<file path="config.mk">
export PLATFORM = ihp-sg13g2
export DESIGN_NAME = parity_serial_rx
export DESIGN_NICKNAME = d
export VERILOG_FILES = /design/src/rtl/parity_serial_rx_pkg.sv /design/src/rtl/parity_serial_rx_accum.sv /design/src/rtl/parity_serial_rx.sv
export SDC_FILE = /design/constraint.sdc
export NUM_CORES = 1
export LEC_CHECK = 0
export BUFFER_PORTS_ARGS = -buffer_cell sg13g2_buf_2
export CAP_MARGIN = 20
export CELL_PAD_IN_SITES_DETAIL_PLACEMENT = 0
export CELL_PAD_IN_SITES_GLOBAL_PLACEMENT = 2
export CORE_ASPECT_RATIO = 0.6
export CORE_UTILIZATION = 37
export DETAILED_ROUTE_END_ITERATION = 16
export GPL_TIMING_DRIVEN = 1
export PLACE_DENSITY_LB_ADDON = 0.1
export SETUP_SLACK_MARGIN = 0.1
export SLEW_MARGIN = 20
export SYNTH_ARGS = -nofsm -noshare
export SYNTH_HDL_FRONTEND = slang
export SYNTH_SLANG_ARGS = --single-unit
</file>
<file path="constraint.sdc">
create_clock -name clk -period 1.05 [get_ports clk]
set_input_delay 0.21 -clock clk [delete_from_list [all_inputs] [get_ports clk]]
set_output_delay 0.21 -clock clk [all_outputs]
set_load 0.02 [all_outputs]
</file>
<file path="src/rtl/parity_serial_rx_pkg.sv">
// Shared definitions for the XOR-parity serial link: FSM encodings and default frame geometry.
package parity_serial_rx_pkg;

    localparam int unsigned DEFAULT_DATA_BITS  = 8;
    localparam int unsigned DEFAULT_OVERSAMPLE = 16;

    typedef enum logic [2:0] {
        ST_IDLE      = 3'd0,
        ST_START     = 3'd1,
        ST_DATA      = 3'd2,
        ST_PARITY    = 3'd3,
        ST_STOP      = 3'd4,
        ST_WAIT_IDLE = 3'd5
    } rx_state_e;

endpackage

</file>
<file path="src/rtl/parity_serial_rx_accum.sv">
// Clear/enable running-XOR parity accumulator, shared between the link's receiver and transmitter.
module parity_accum (
    input  logic clk,
    input  logic rst_n,
    input  logic clr,
    input  logic en,
    input  logic d,
    output logic acc
);

    always_ff @(posedge clk or negedge rst_n) begin
        if (!rst_n) begin
            acc <= 1'b0;
        end else if (clr) begin
            acc <= 1'b0;
        end else if (en) begin
            acc <= acc ^ d;
        end
    end

endmodule

</file>
<file path="src/rtl/parity_serial_rx.sv">
// XOR-parity serial receiver: oversampled start/data/parity/stop framing into a valid/ready word
// with parity, framing and overrun reporting.
module parity_serial_rx
    import parity_serial_rx_pkg::*;
#(
    parameter int unsigned DATA_BITS  = DEFAULT_DATA_BITS,
    parameter int unsigned OVERSAMPLE = DEFAULT_OVERSAMPLE,
    parameter bit          PARITY_ODD = 1'b0
) (
    input  logic                 clk,
    input  logic                 rst_n,
    input  logic                 sample_tick,
    input  logic                 rx,
    output logic [DATA_BITS-1:0] out_data,
    output logic                 out_valid,
    input  logic                 out_ready,
    output logic                 out_parity_err,
    output logic                 out_frame_err,
    output logic                 overrun,
    output logic                 busy
);

    localparam int unsigned TICK_W = $clog2(OVERSAMPLE);
    localparam int unsigned BIT_W  = $clog2(DATA_BITS + 1);

    rx_state_e state, state_next;

    logic [1:0]           sync_q;
    logic                 rx_s;
    logic [TICK_W-1:0]    tick_cnt;
    logic [BIT_W-1:0]     bit_cnt;
    logic [DATA_BITS-1:0] shreg;
    logic                 acc;
    logic                 perr_q;
    logic                 ferr_q;
    logic                 done_q;

    logic tick_half_c, tick_full_c, bit_last_c;
    logic tick_clr_c, tick_inc_c, bit_clr_c, bit_inc_c;
    logic shift_en_c, acc_clr_c, par_sample_c, stop_sample_c;

    // Two-flop synchroniser, idles high so reset does not look like a start bit
    always_ff @(posedge clk or negedge rst_n) begin
        if (!rst_n) begin
            sync_q <= 2'b11;
        end else begin
            sync_q <= {sync_q[0], rx};
        end
    end

    assign rx_s = sync_q[1];

    assign tick_half_c = (tick_cnt == TICK_W'(OVERSAMPLE / 2 - 1));
    assign tick_full_c = (tick_cnt == TICK_W'(OVERSAMPLE - 1));
    assign bit_last_c  = (bit_cnt == BIT_W'(DATA_BITS - 1));

    always_ff @(posedge clk or negedge rst_n) begin
        if (!rst_n) begin
            state <= ST_IDLE;
        end else begin
            state <= state_next;
        end
    end

    always_comb begin
        state_next = state;
        if (sample_tick) begin
            case (state)
                ST_IDLE:      if (!rx_s) state_next = ST_START;
                ST_START:     if (tick_half_c) state_next = rx_s ? ST_IDLE : ST_DATA;
                ST_DATA:      if (tick_full_c && bit_last_c) state_next = ST_PARITY;
                ST_PARITY:    if (tick_full_c) state_next = ST_STOP;
                ST_STOP:      if (tick_full_c) state_next = rx_s ? ST_IDLE : ST_WAIT_IDLE;
                ST_WAIT_IDLE: if (rx_s) state_next = ST_IDLE;
                default:      state_next = ST_IDLE;
            endcase
        end
    end

    // Datapath strobes; every sample point also restarts the tick counter
    always_comb begin
        tick_clr_c    = 1'b0;
        tick_inc_c    = 1'b0;
        bit_clr_c     = 1'b0;
        bit_inc_c     = 1'b0;
        shift_en_c    = 1'b0;
        acc_clr_c     = 1'b0;
        par_sample_c  = 1'b0;
        stop_sample_c = 1'b0;
        if (sample_tick) begin
            case (state)
                ST_IDLE: begin
                    if (!rx_s) tick_clr_c = 1'b1;
                end
                ST_START: begin
                    if (tick_half_c) begin
                        tick_clr_c = 1'b1;
                        bit_clr_c  = 1'b1;
                        acc_clr_c  = 1'b1;
                    end else begin
                        tick_inc_c = 1'b1;
                    end
                end
                ST_DATA: begin
                    if (tick_full_c) begin
                        tick_clr_c = 1'b1;
                        shift_en_c = 1'b1;
                        bit_inc_c  = 1'b1;
                    end else begin
                        tick_inc_c = 1'b1;
                    end
                end
                ST_PARITY: begin
                    if (tick_full_c) begin
                        tick_clr_c   = 1'b1;
                        par_sample_c = 1'b1;
                    end else begin
                        tick_inc_c = 1'b1;
                    end
                end
                ST_STOP: begin
                    if (tick_full_c) begin
                        tick_clr_c    = 1'b1;
                        stop_sample_c = 1'b1;
                    end else begin
                        tick_inc_c = 1'b1;
                    end
                end
                default: begin
                end
            endcase
        end
    end

    always_ff @(posedge clk or negedge rst_n) begin
        if (!rst_n) begin
            tick_cnt <= '0;
            bit_cnt  <= '0;
            shreg    <= '0;
            perr_q   <= 1'b0;
            ferr_q   <= 1'b0;
            done_q   <= 1'b0;
        end else begin
            if (tick_clr_c) begin
                tick_cnt <= '0;
            end else if (tick_inc_c) begin
                tick_cnt <= tick_cnt + TICK_W'(1);
            end
            if (bit_clr_c) begin
                bit_cnt <= '0;
            end else if (bit_inc_c) begin
                bit_cnt <= bit_cnt + BIT_W'(1);
            end
            if (shift_en_c) begin
                shreg <= {rx_s, shreg[DATA_BITS-1:1]};
            end
            if (par_sample_c) begin
                perr_q <= acc ^ rx_s ^ PARITY_ODD;
            end
            if (stop_sample_c) begin
                ferr_q <= ~rx_s;
            end
            done_q <= stop_sample_c;
        end
    end

    parity_accum u_accum (
        .clk   (clk),
        .rst_n (rst_n),
        .clr   (acc_clr_c),
        .en    (shift_en_c),
        .d     (rx_s),
        .acc   (acc)
    );

    // Output word register: a completed frame loads unless an unaccepted word is still held
    always_ff @(posedge clk or negedge rst_n) begin
        if (!rst_n) begin
            out_data       <= '0;
            out_valid      <= 1'b0;
            out_parity_err <= 1'b0;
            out_frame_err  <= 1'b0;
            overrun        <= 1'b0;
            busy           <= 1'b0;
        end else begin
            busy    <= (state_next != ST_IDLE);
            overrun <= 1'b0;
            if (done_q && (!out_valid || out_ready)) begin
                out_data       <= shreg;
                out_parity_err <= perr_q;
                out_frame_err  <= ferr_q;
                out_valid      <= 1'b1;
            end else begin
                if (done_q) begin
                    overrun <= 1'b1;
                end
                if (out_valid && out_ready) begin
                    out_valid      <= 1'b0;
                    out_parity_err <= 1'b0;
                    out_frame_err  <= 1'b0;
                end
            end
        end
    end

endmodule

</file>
==> results.json, run 1 <==
{
  "synth.most_common_cell": "dfrbpq_1",
  "grt_pass1_vias": 1547,
  "drc_errors": 0,
  "initial_core_util_pct": 39.9,
  "cts-htree-levels": 3,
  "finalWorstPathRequiredPeriod_ns": 1.06,
  "cts_root_buf": "buf_4",
  "dp_slack_ns": -0.0253,
  "tightest_slew_ns": 0.225,
  "slew_headroom_pct": 91.0,
  "p_per_area_mw_per_mm2": 886,
  "cts.reportedPaths.clkPinSlew_ns": 0.05,
  "tap_cells": 0,
  "finClkSkew_ns": 0.00686,
  "grt_usage_pct": 5.21,
  "wl_um": 5870,
  "synth_common_cells": "dfrbpq_1, nor2_1, o21ai_1",
  "coreArea_sq_mm": 0.00823,
  "fmax_mhz": 944,
  "yosys_warnings": 1,
  "drv_fanout": 0,
  "diodes": 0,
  "hpwl_um": 4280,
  "dr.first_iter.drc_count": 47,
  "clock-sinks": 38,
  "synth_ff_type": "dfrbpq_1",
  "crit_path_max_incr_delay_ns": 0.21,
  "drt-wirelength-per-cell_um": 24.1,
  "cts_buffers": 9,
  "antenna_found_initial": 0,
  "fin_crit_sh_pct": 101,
  "firstDrtPassIters": 4,
  "cts_hold_buffers": 0,
  "synth_top_area_share_pct": 56.7,
  "portBuffers": 17,
  "multi_input_area_sq_mm": 0.00138,
  "hold_violations": 0,
  "vias": 1423,
  "synthTopCellsByArea": "dfrbpq_1, mux2_1, mux2_2, nor2_1, xnor2_1",
  "area_delta_synth_final_pct": 26.0,
  "worstSetupEndpointType": "flip-flop",
  "crit_arrival_ns": 1.17,
  "status": "finished, violations left",
  "die-area_sq_mm": 0.0169,
  "setup_viol_count_final": 1,
  "path_cells": "and4_2 -> buf_1 -> buf_2 -> o21ai_1 -> a21o_1 -> or4_1",
  "regArea_sq_mm": 0.00187,
  "leakagePower_nw": 282,
  "rsz0062_at_grt": "true",
  "ctsLongestPathBuffers": 2,
  "slew_violations": 0,
  "synth_seq_area_share_pct": 56.7,
  "worst_ep_required_time_ns": 1.16,
  "fin_cells": 244,
  "crit_fanout": 4,
  "utilization_pct": 50.3,
  "grt_pass1_wl_um": 9630,
  "die_w_um": 157,
  "critPathKind": "reg -> reg",
  "grt.overflow.total": 0,
  "failed_checks": "negative setup slack",
  "hp-class": "in -> reg",
  "worstSkewPairLatency_ns": 0.23,
  "startpoint_type": "flip-flop",
  "ant_nets": 0,
  "synth_area_sq_mm": 0.00329,
  "dpl.cell_count": 214,
  "syn-num-nets": 176,
  "path_delay_family": "simple AND/OR/NAND/NOR gates",
  "avgSynthCellArea_sq_um": 19.2,
  "yosysTopAreaCell": "dfrbpq_1",
  "syn_inst": 171,
  "crit_slowest_cell": "and4_2",
  "rows": 18,
  "path_buf_inv": 2,
  "fillers": 460,
  "cap_violations": 0,
  "drive_above_1_share_pct": 34.0,
  "fin_ws_ns": -0.00948,
  "cts_tree": "done",
  "die_h_um": 108,
  "ir_worst_vdd_mv": 9.95,
  "nets": 249,
  "place_congestion": 0.458,
  "io_pins": 18,
  "ys_seq_elements": 38,
  "viasPerCell": 5.83,
  "grt_max_degree": 9,
  "yosysUniqueCellTypes": 28
}
what timing repair did:
item / 4_1_cts / 5_1_grt
resized for setup: 33 / 12
endpoints found under the setup margin: 19 / 31
setup buffers: 16 / 3
pin swaps: 23 / 9
area by class of cell:
class | instances | share of cell area (%)
clock buffer | 9 | 3.16
sequential | 38 | 45.3
clock inverter | 2 | 0.263
timing repair buffer | 69 | 16.7
multi-input combinational | 116 | 33.3
inverter | 10 | 1.36
worst paths after layout:
| path | start | to | slack [ns] | cells past startpoint |
|---|---|---|---|---|
| setup / recovery | tick_cnt[0]$_DFFE_PN0P_ | busy$_DFF_PN0_ | -0.009 | 6 |
| hold reg to reg | sync_q[0]$_DFF_PN1_ | sync_q[1]$_DFF_PN1_ | 0.19 | 0 |
| min in group asynchronous | rst_n | out_data[0]$_DFFE_PN0P_ | 0.22 | 1 |
| max in group asynchronous | rst_n | out_valid$_DFFE_PN0P_ | 0.54 | 2 |
| setup reg to reg | tick_cnt[0]$_DFFE_PN0P_ | busy$_DFF_PN0_ | -0.009 | 6 |
| hold / removal | rx | sync_q[0]$_DFF_PN1_ | 0.09 | 2 |
registers in the layout, indices dropped and copies added (netlist names), 2 cells and up:
register and count:
bit_cnt 4, out_data 8, shreg 8, state 3, sync_q 2, tick_cnt 4
placed cells by master, fill, tap and decap left out, drive strengths merged:
master  instances
and3            1
xnor2           9
nor2b           4
nand2b          5
nor3            5
mux2           17
a221oi          1
or4             1
nand3           5
and2            8
nor4            3
a22oi           2
nand4           4
inv            12
dfrbpq         38
a21o            3
and4            1
o21ai          12
nor2           19
or2             3
nand2           8
a21oi           5
buf            78
where the power goes:
part           switching, mW  internal [mW]
combinational          0.389          0.415
clock                  0.322          0.319
sequential            0.0759           2.15
total                  0.786           2.88
metal layers:
layer,global-route usage [%],wire length [um],share of wire (%),vias up
Metal2,12.2,2910,50,648
Metal3,9.07,2920,50,8
Metal1,-,-,-,767
Metal4,0,44,0.75,0
Metal5,0,0,0,-
cells by family after synthesis:
logic type / synth area share [%]
AOI/OAI and AO/OA: 6.96
xor gates and xnor gates: 3.98
buffers and inverters: 4.58
DFF: 56.7
muxes: 9.83
and+or+nand+nor: 18.0
through the flow:
stage / cell area, sq um / hold slack (ns) / setup TNS, ns / power (mW)
global route: 4140 / 0.0711 / -0.441 / 3.83
detailed placement: 3620 / 0.190 / -0.0511 / 2.80
floorplan: 3310 / 0.184 / -0.0419 / 2.62
CTS: 4040 / 0.0819 / 0 / 3.60
finish: 4140 / 0.0930 / -0.00948 / 3.67
global placement: 3620 / 0.185 / -0.0545 / 2.80
(Power assumes the default switching activity.)
==> run 2, diff against run 1 <==
--- a/config.mk
+++ b/config.mk
@@ -12,7 +12,7 @@
 export CORE_ASPECT_RATIO = 0.6
 export CORE_UTILIZATION = 37
 export DETAILED_ROUTE_END_ITERATION = 16
-export GPL_TIMING_DRIVEN = 1
+export GPL_TIMING_DRIVEN = 0
 export PLACE_DENSITY_LB_ADDON = 0.1
 export SETUP_SLACK_MARGIN = 0.1
 export SLEW_MARGIN = 20
==> results.json, run 2 (same netlist as run 1, synthesis figures left out) <==
{
  "cts_root_buf": "buf_4",
  "top_regs": "out_data x8, shreg x8",
  "finalWorstPathRequiredPeriod_ns": 1.23,
  "grt_pass1_vias": 1555,
  "critPathKind": "reg -> reg",
  "leakagePower_nw": 280,
  "wl_um": 5590,
  "drc_errors": 0,
  "metal3_length_um": 2980,
  "slew_violations": 0,
  "ant_nets": 0,
  "fin_ws_ns": -0.177,
  "startpoint_type": "flip-flop",
  "drt-wirelength-per-cell_um": 23.9,
  "cts_hold_buffers": 0,
  "vias": 1357,
  "tightest_slew_ns": 0.225,
  "fin_crit_sh_pct": 117,
  "cp.depth": 9,
  "failed_checks": "negative setup slack",
  "grt_usage_pct": 4.85,
  "drive_above_1_share_pct": 32.9,
  "status": "finished, violations left",
  "regArea_sq_mm": 0.00186,
  "fin_cells": 234,
  "ir_worst_vdd_mv": 9.27,
  "die_w_um": 157,
  "finalSetupTns_ns": -2.70,
  "place_congestion": 0.462,
  "dpl.cell_count": 199,
  "drv_fanout": 0,
  "finClkSkew_ns": 0.00373,
  "setup_viol_count_final": 23,
  "cts_tree": "done",
  "io_pins": 18,
  "cts_buffers": 9,
  "drt-metal2-wl_um": 2600,
  "cts.reportedPaths.clkPinSlew_ns": 0.04,
  "p_per_area_mw_per_mm2": 871,
  "rr_worst_depth": 9,
  "slew_headroom_pct": 91.0,
  "path_buf_inv": 5,
  "fillers": 480,
  "worstSkewPairLatency_ns": 0.22,
  "dr.first_iter.drc_count": 41,
  "mostFrequentLayoutCells": "dfrbpq_1, buf_2, buf_1, buf_4",
  "portBuffers": 17,
  "hold_depth": 2,
  "diodes": 0,
  "initial_core_util_pct": 39.9,
  "cap_violations": 0,
  "die-area_sq_mm": 0.0169,
  "multi_input_area_sq_mm": 0.00138,
  "grt_pass1_wl_um": 8960,
  "hp-class": "in -> reg",
  "crit_path_max_incr_delay_ns": 0.21,
  "crit_fanout": 4,
  "viasPerCell": 5.80,
  "coreArea_sq_mm": 0.00823,
  "finalPower_mw": 3.60,
  "ctsLongestPathBuffers": 2,
  "hold_violations": 0,
  "fmax_mhz": 815,
  "grt_max_degree": 9,
  "wl_metal4_um": 19,
  "grt.overflow.total": 0,
  "rrSetupSlack_ns": -0.18,
  "path_delay_family": "buffers and inverters",
  "utilization_pct": 50.3,
  "clock-sinks": 38,
  "path_cells": "buf_8 -> buf_16 -> and4_1 -> buf_8 -> buf_1 -> buf_8 -> o21ai_1 -> a21o_1 -> or4_1",
  "cts-htree-levels": 3,
  "worst_ep_required_time_ns": 1.15,
  "area_delta_synth_final_pct": 25.9,
  "die_h_um": 108,
  "antenna_found_initial": 0,
  "tap_cells": 0,
  "final_common_cell": "dfrbpq_1",
  "hpwl_um": 4070,
  "rsz0062_at_grt": "true",
  "worstSetupEndpointType": "flip-flop",
  "nets": 239,
  "firstDrtPassIters": 4,
  "cp_common_cell": "buf_8",
  "rows": 18,
  "crit_arrival_ns": 1.33,
  "crit_slowest_cell": "or4_1"
}
[run 2: cell types whose count changed in the layout (fill, tap and decap cells not counted), moves of 3 or more]
cell / previous run / this run
buf_16: 0 / 3
dfrbpq_1: 31 / 37
dfrbpq_2: 7 / 1
nor2_1: 8 / 12
buf_1: 34 / 21
buf_8: 8 / 5
nor2_2: 11 / 7
[run 2: path summary, 6_finish.rpt]
| path | startpoint | end |
|---|---|---|
| min in group asynchronous | rst_n | state[1]$_DFF_PN0_ |
| worst min register to register | sync_q[0]$_DFF_PN1_ | sync_q[1]$_DFF_PN1_ |
| worst max register to register | tick_cnt[3]$_DFFE_PN0P_ | busy$_DFF_PN0_ |
| max in group asynchronous | rst_n | out_data[0]$_DFFE_PN0P_ |
| worst min-delay path | rx | sync_q[0]$_DFF_PN1_ |
| worst max-delay path | tick_cnt[3]$_DFFE_PN0P_ | busy$_DFF_PN0_ |
[run 2: per-layer routing]
metal,part of all wire (%),global-route usage [%],vias to the layer above
Metal5,0,0,-
Metal3,53,9.26,7
Metal4,0.34,0,0
Metal1,-,-,734
Metal2,46,10.2,616
[run 2: repair_timing]
action | in CTS | in global routing
pin swaps | 5 | 15
resized for setup | 27 | 15
hold endpoints to repair | 0 | 0
setup buffers | 9 | 15
endpoints found under the setup margin | 32 | 32
[run 2: cell type report]
type / count / share of cell area, %
multi-input combinational: 116 / 33.3
clock inverter: 2 / 0.263
inverter: 10 / 1.32
buffer: 7 / 2.76
sequential: 38 / 45.0
clock buffer: 9 / 3.16
timing repair buffer: 52 / 14.2
[run 2: worst reg2reg max path, stage by stage (launching register included)]
cell	delay [ns]
dfrbpq_1	0.19
buf_8	0.08
buf_16	0.06
and4_1	0.14
buf_8	0.08
buf_1	0.08
buf_8	0.08
o21ai_1	0.05
a21o_1	0.14
or4_1	0.21
[run 2: report_power, final]
part | switching, mW | internal, mW
Combinational | 0.342 | 0.399
Clock | 0.317 | 0.319
Sequential | 0.0939 | 2.13
[run 2: metrics by stage]
stage	instance area [sq um]	hold WS (ns)	setup WS, ns
final	4140	0.0912	-0.177
after detailed placement	3540	0.184	-0.519
after floorplan	3310	0.184	-0.0265
after global routing	4140	0.0624	-0.237
after CTS	3940	0.0783	-0.140
after global placement	3460	0.186	-0.166
==> run 3, diff against run 2 <==
--- a/config.mk
+++ b/config.mk
@@ -10,6 +10,7 @@
 export CELL_PAD_IN_SITES_DETAIL_PLACEMENT = 0
 export CELL_PAD_IN_SITES_GLOBAL_PLACEMENT = 2
 export CORE_ASPECT_RATIO = 0.6
+export CORE_MARGIN = 20
 export CORE_UTILIZATION = 37
 export DETAILED_ROUTE_END_ITERATION = 16
 export GPL_TIMING_DRIVEN = 0
==> constraint.sdc (replaced) <==
create_clock -name clk -period 1.05 [get_ports clk]
set_input_delay 0.105 -clock clk [delete_from_list [all_inputs] [get_ports clk]]
set_output_delay 0.105 -clock clk [all_outputs]
set_load 0.02 [all_outputs]
==> results.json, run 3 (same netlist as run 1, synthesis figures left out) <==
{
  "status": "finished, violations left",
  "failed_checks": "negative setup slack",
  "nets": 234,
  "drc_errors": 0,
  "antenna_found_initial": 0,
  "reg2reg_to": "busy$_DFF_PN0_",
  "fillers": 472,
  "fmax_mhz": 812,
  "cts-htree-levels": 3,
  "setup_viol_count_final": 22,
  "io_pins": 18,
  "hp-class": "in -> reg",
  "multi_input_area_sq_mm": 0.00139,
  "crit_path_max_incr_delay_ns": 0.21,
  "grt.overflow.total": 0,
  "utilization_pct": 50.4,
  "drive_above_1_share_pct": 37.1,
  "leakagePower_nw": 282,
  "finClkSkew_ns": 0.00425,
  "crit_slowest_cell": "or4_1",
  "grt_pass1_vias": 1454,
  "worstSkewPairLatency_ns": 0.22,
  "cp.depth": 9,
  "fin_area_sq_mm": 0.00416,
  "tap_cells": 0,
  "drv_fanout": 0,
  "rows": 18,
  "regArea_sq_mm": 0.00187,
  "fin_cells": 229,
  "slew_violations": 0,
  "netSwitchingFraction_pct": 21.0,
  "coreArea_sq_mm": 0.00826,
  "drt-wirelength-per-cell_um": 25.4,
  "die-area_sq_mm": 0.0183,
  "fin_ws_ns": -0.181,
  "p_int_mw": 2.86,
  "grt_usage_pct": 4.50,
  "crit_fanout": 2,
  "portBuffers": 17,
  "ir_worst_vdd_mv": 8.32,
  "path_cells": "buf_8 -> buf_16 -> buf_4 -> buf_16 -> or2_2 -> and2_1 -> o21ai_1 -> nand3_1 -> or4_1",
  "final_common_cell": "dfrbpq_1",
  "pwr-share-comb_pct": 20.8,
  "vias": 1359,
  "startpoint": "tick_cnt[3]$_DFFE_PN0P_",
  "dr.first_iter.drc_count": 42,
  "cp_common_cell": "buf_16",
  "cts.reportedPaths.clkPinSlew_ns": 0.04,
  "wl_um": 5820,
  "slew_headroom_pct": 90.7,
  "firstDrtPassIters": 4,
  "pwr-share-seq_pct": 61.5,
  "path_buf_inv": 4,
  "rrSetupSlack_ns": -0.18,
  "rr_worst_depth": 9,
  "finalWorstPathRequiredPeriod_ns": 1.23,
  "power.net_switching_mw": 0.759,
  "hpwl_um": 4240,
  "place_congestion": 0.482,
  "cts_buffers": 9,
  "cp-endpoint": "busy$_DFF_PN0_",
  "path_delay_family": "simple AND/OR/NAND/NOR gates",
  "placed_area_sq_mm": 0.00354,
  "initial_core_util_pct": 39.8,
  "top_regs": "out_data x8, shreg x8",
  "p_per_area_mw_per_mm2": 871,
  "worst_ep_required_time_ns": 1.15,
  "mostFrequentLayoutCells": "dfrbpq_1, buf_2, buf_4, buf_1, o21ai_1",
  "die_w_um": 162,
  "cts_tree": "done",
  "rsz0062_at_grt": "true",
  "pwr-share-clk_pct": 17.7,
  "ant_nets": 0,
  "r2r_start": "tick_cnt[3]$_DFFE_PN0P_",
  "cts_root_buf": "buf_4",
  "diodes": 0,
  "startpoint_type": "flip-flop",
  "cap_violations": 0,
  "hold_violations": 0,
  "viasPerCell": 5.93,
  "holdWs_ns": 0.118,
  "ctsLongestPathBuffers": 2,
  "grt_pass1_wl_um": 9010,
  "grt_max_degree": 9,
  "dpl.cell_count": 199,
  "critPathKind": "reg -> reg",
  "crit_arrival_ns": 1.33,
  "tightest_slew_ns": 0.232,
  "worstSetupEndpointType": "flip-flop",
  "area_delta_synth_final_pct": 26.6,
  "clock-sinks": 38,
  "die_h_um": 113,
  "fin_crit_sh_pct": 117
}
-- run 3: cell count changes in the layout (fill, tap and decap cells not counted), sizes merged --
cell,before,now
buf,68,62
dlygate4sd3,0,1
-- run 3: metrics by stage --
| step | setup TNS (ns) | power (mW) | setup slack (ns) |
|---|---|---|---|
| floorplan | -0.0419 | 2.62 | -0.0265 |
| global placement | -1.79 | 2.75 | -0.172 |
| detailed placement | -7.18 | 2.78 | -0.559 |
| CTS | -2.03 | 3.57 | -0.154 |
| global route | -3.81 | 3.77 | -0.235 |
| finish | -2.20 | 3.62 | -0.181 |
-- run 3: metal layers --
metal	share of wire [%]	track usage, %	wire length (um)	vias up
Metal2	49	9.83	2850	623
Metal4	0.74	0	43	0
Metal3	50	8.33	2930	11
Metal5	0	0	0	-
Metal1	-	-	-	725
-- run 3: area by class of cell --
class                      instances  area share (%)
sequential                        38            44.9
buffer                             7            2.75
multi-input combinational        116            33.4
inverter                          10            1.35
clock inverter                     2           0.262
clock buffer                       9            3.14
timing repair buffer              47            14.1
-- run 3: worst min-delay path by stage --
stage,startpoint,end,slack (ns),cells past startpoint
finish,out_ready,out_parity_err$_DFFE_PN0P_,0.12,3
global route,out_ready,out_parity_err$_DFFE_PN0P_,0.09,3
CTS,out_ready,out_parity_err$_DFFE_PN0P_,0.1,3
detailed placement,sync_q[0]$_DFF_PN1_,sync_q[1]$_DFF_PN1_,0.18,0
global placement,sync_q[0]$_DFF_PN1_,sync_q[1]$_DFF_PN1_,0.19,0
floorplan,rx,sync_q[0]$_DFF_PN1_,0.16,1
-- run 3: power by group through the flow --
stage	combinational, mW	sequential (mW)	clock, mW
5_1_grt	0.812	2.24	0.718
3_5_place_dp	0.537	2.24	0
4_1_cts	0.685	2.22	0.665
2_1_floorplan	0.396	2.23	0
3_3_place_gp	0.513	2.24	0
6_report	0.753	2.23	0.642
-- run 3: tightest hold or removal path: stages --
cell and delay (ns):
buf_2 0.08, a22oi_1 0.07, o21ai_1 0.05
-- run 3: timing repair --
item                                   CTS  global route
resized for setup                       37            14
endpoints found under the hold margin    1             0
setup buffers                           10             8
gates cloned                             0             0
setup endpoints to repair               32            32
pin swaps                               19            13
hold buffers                             1             0
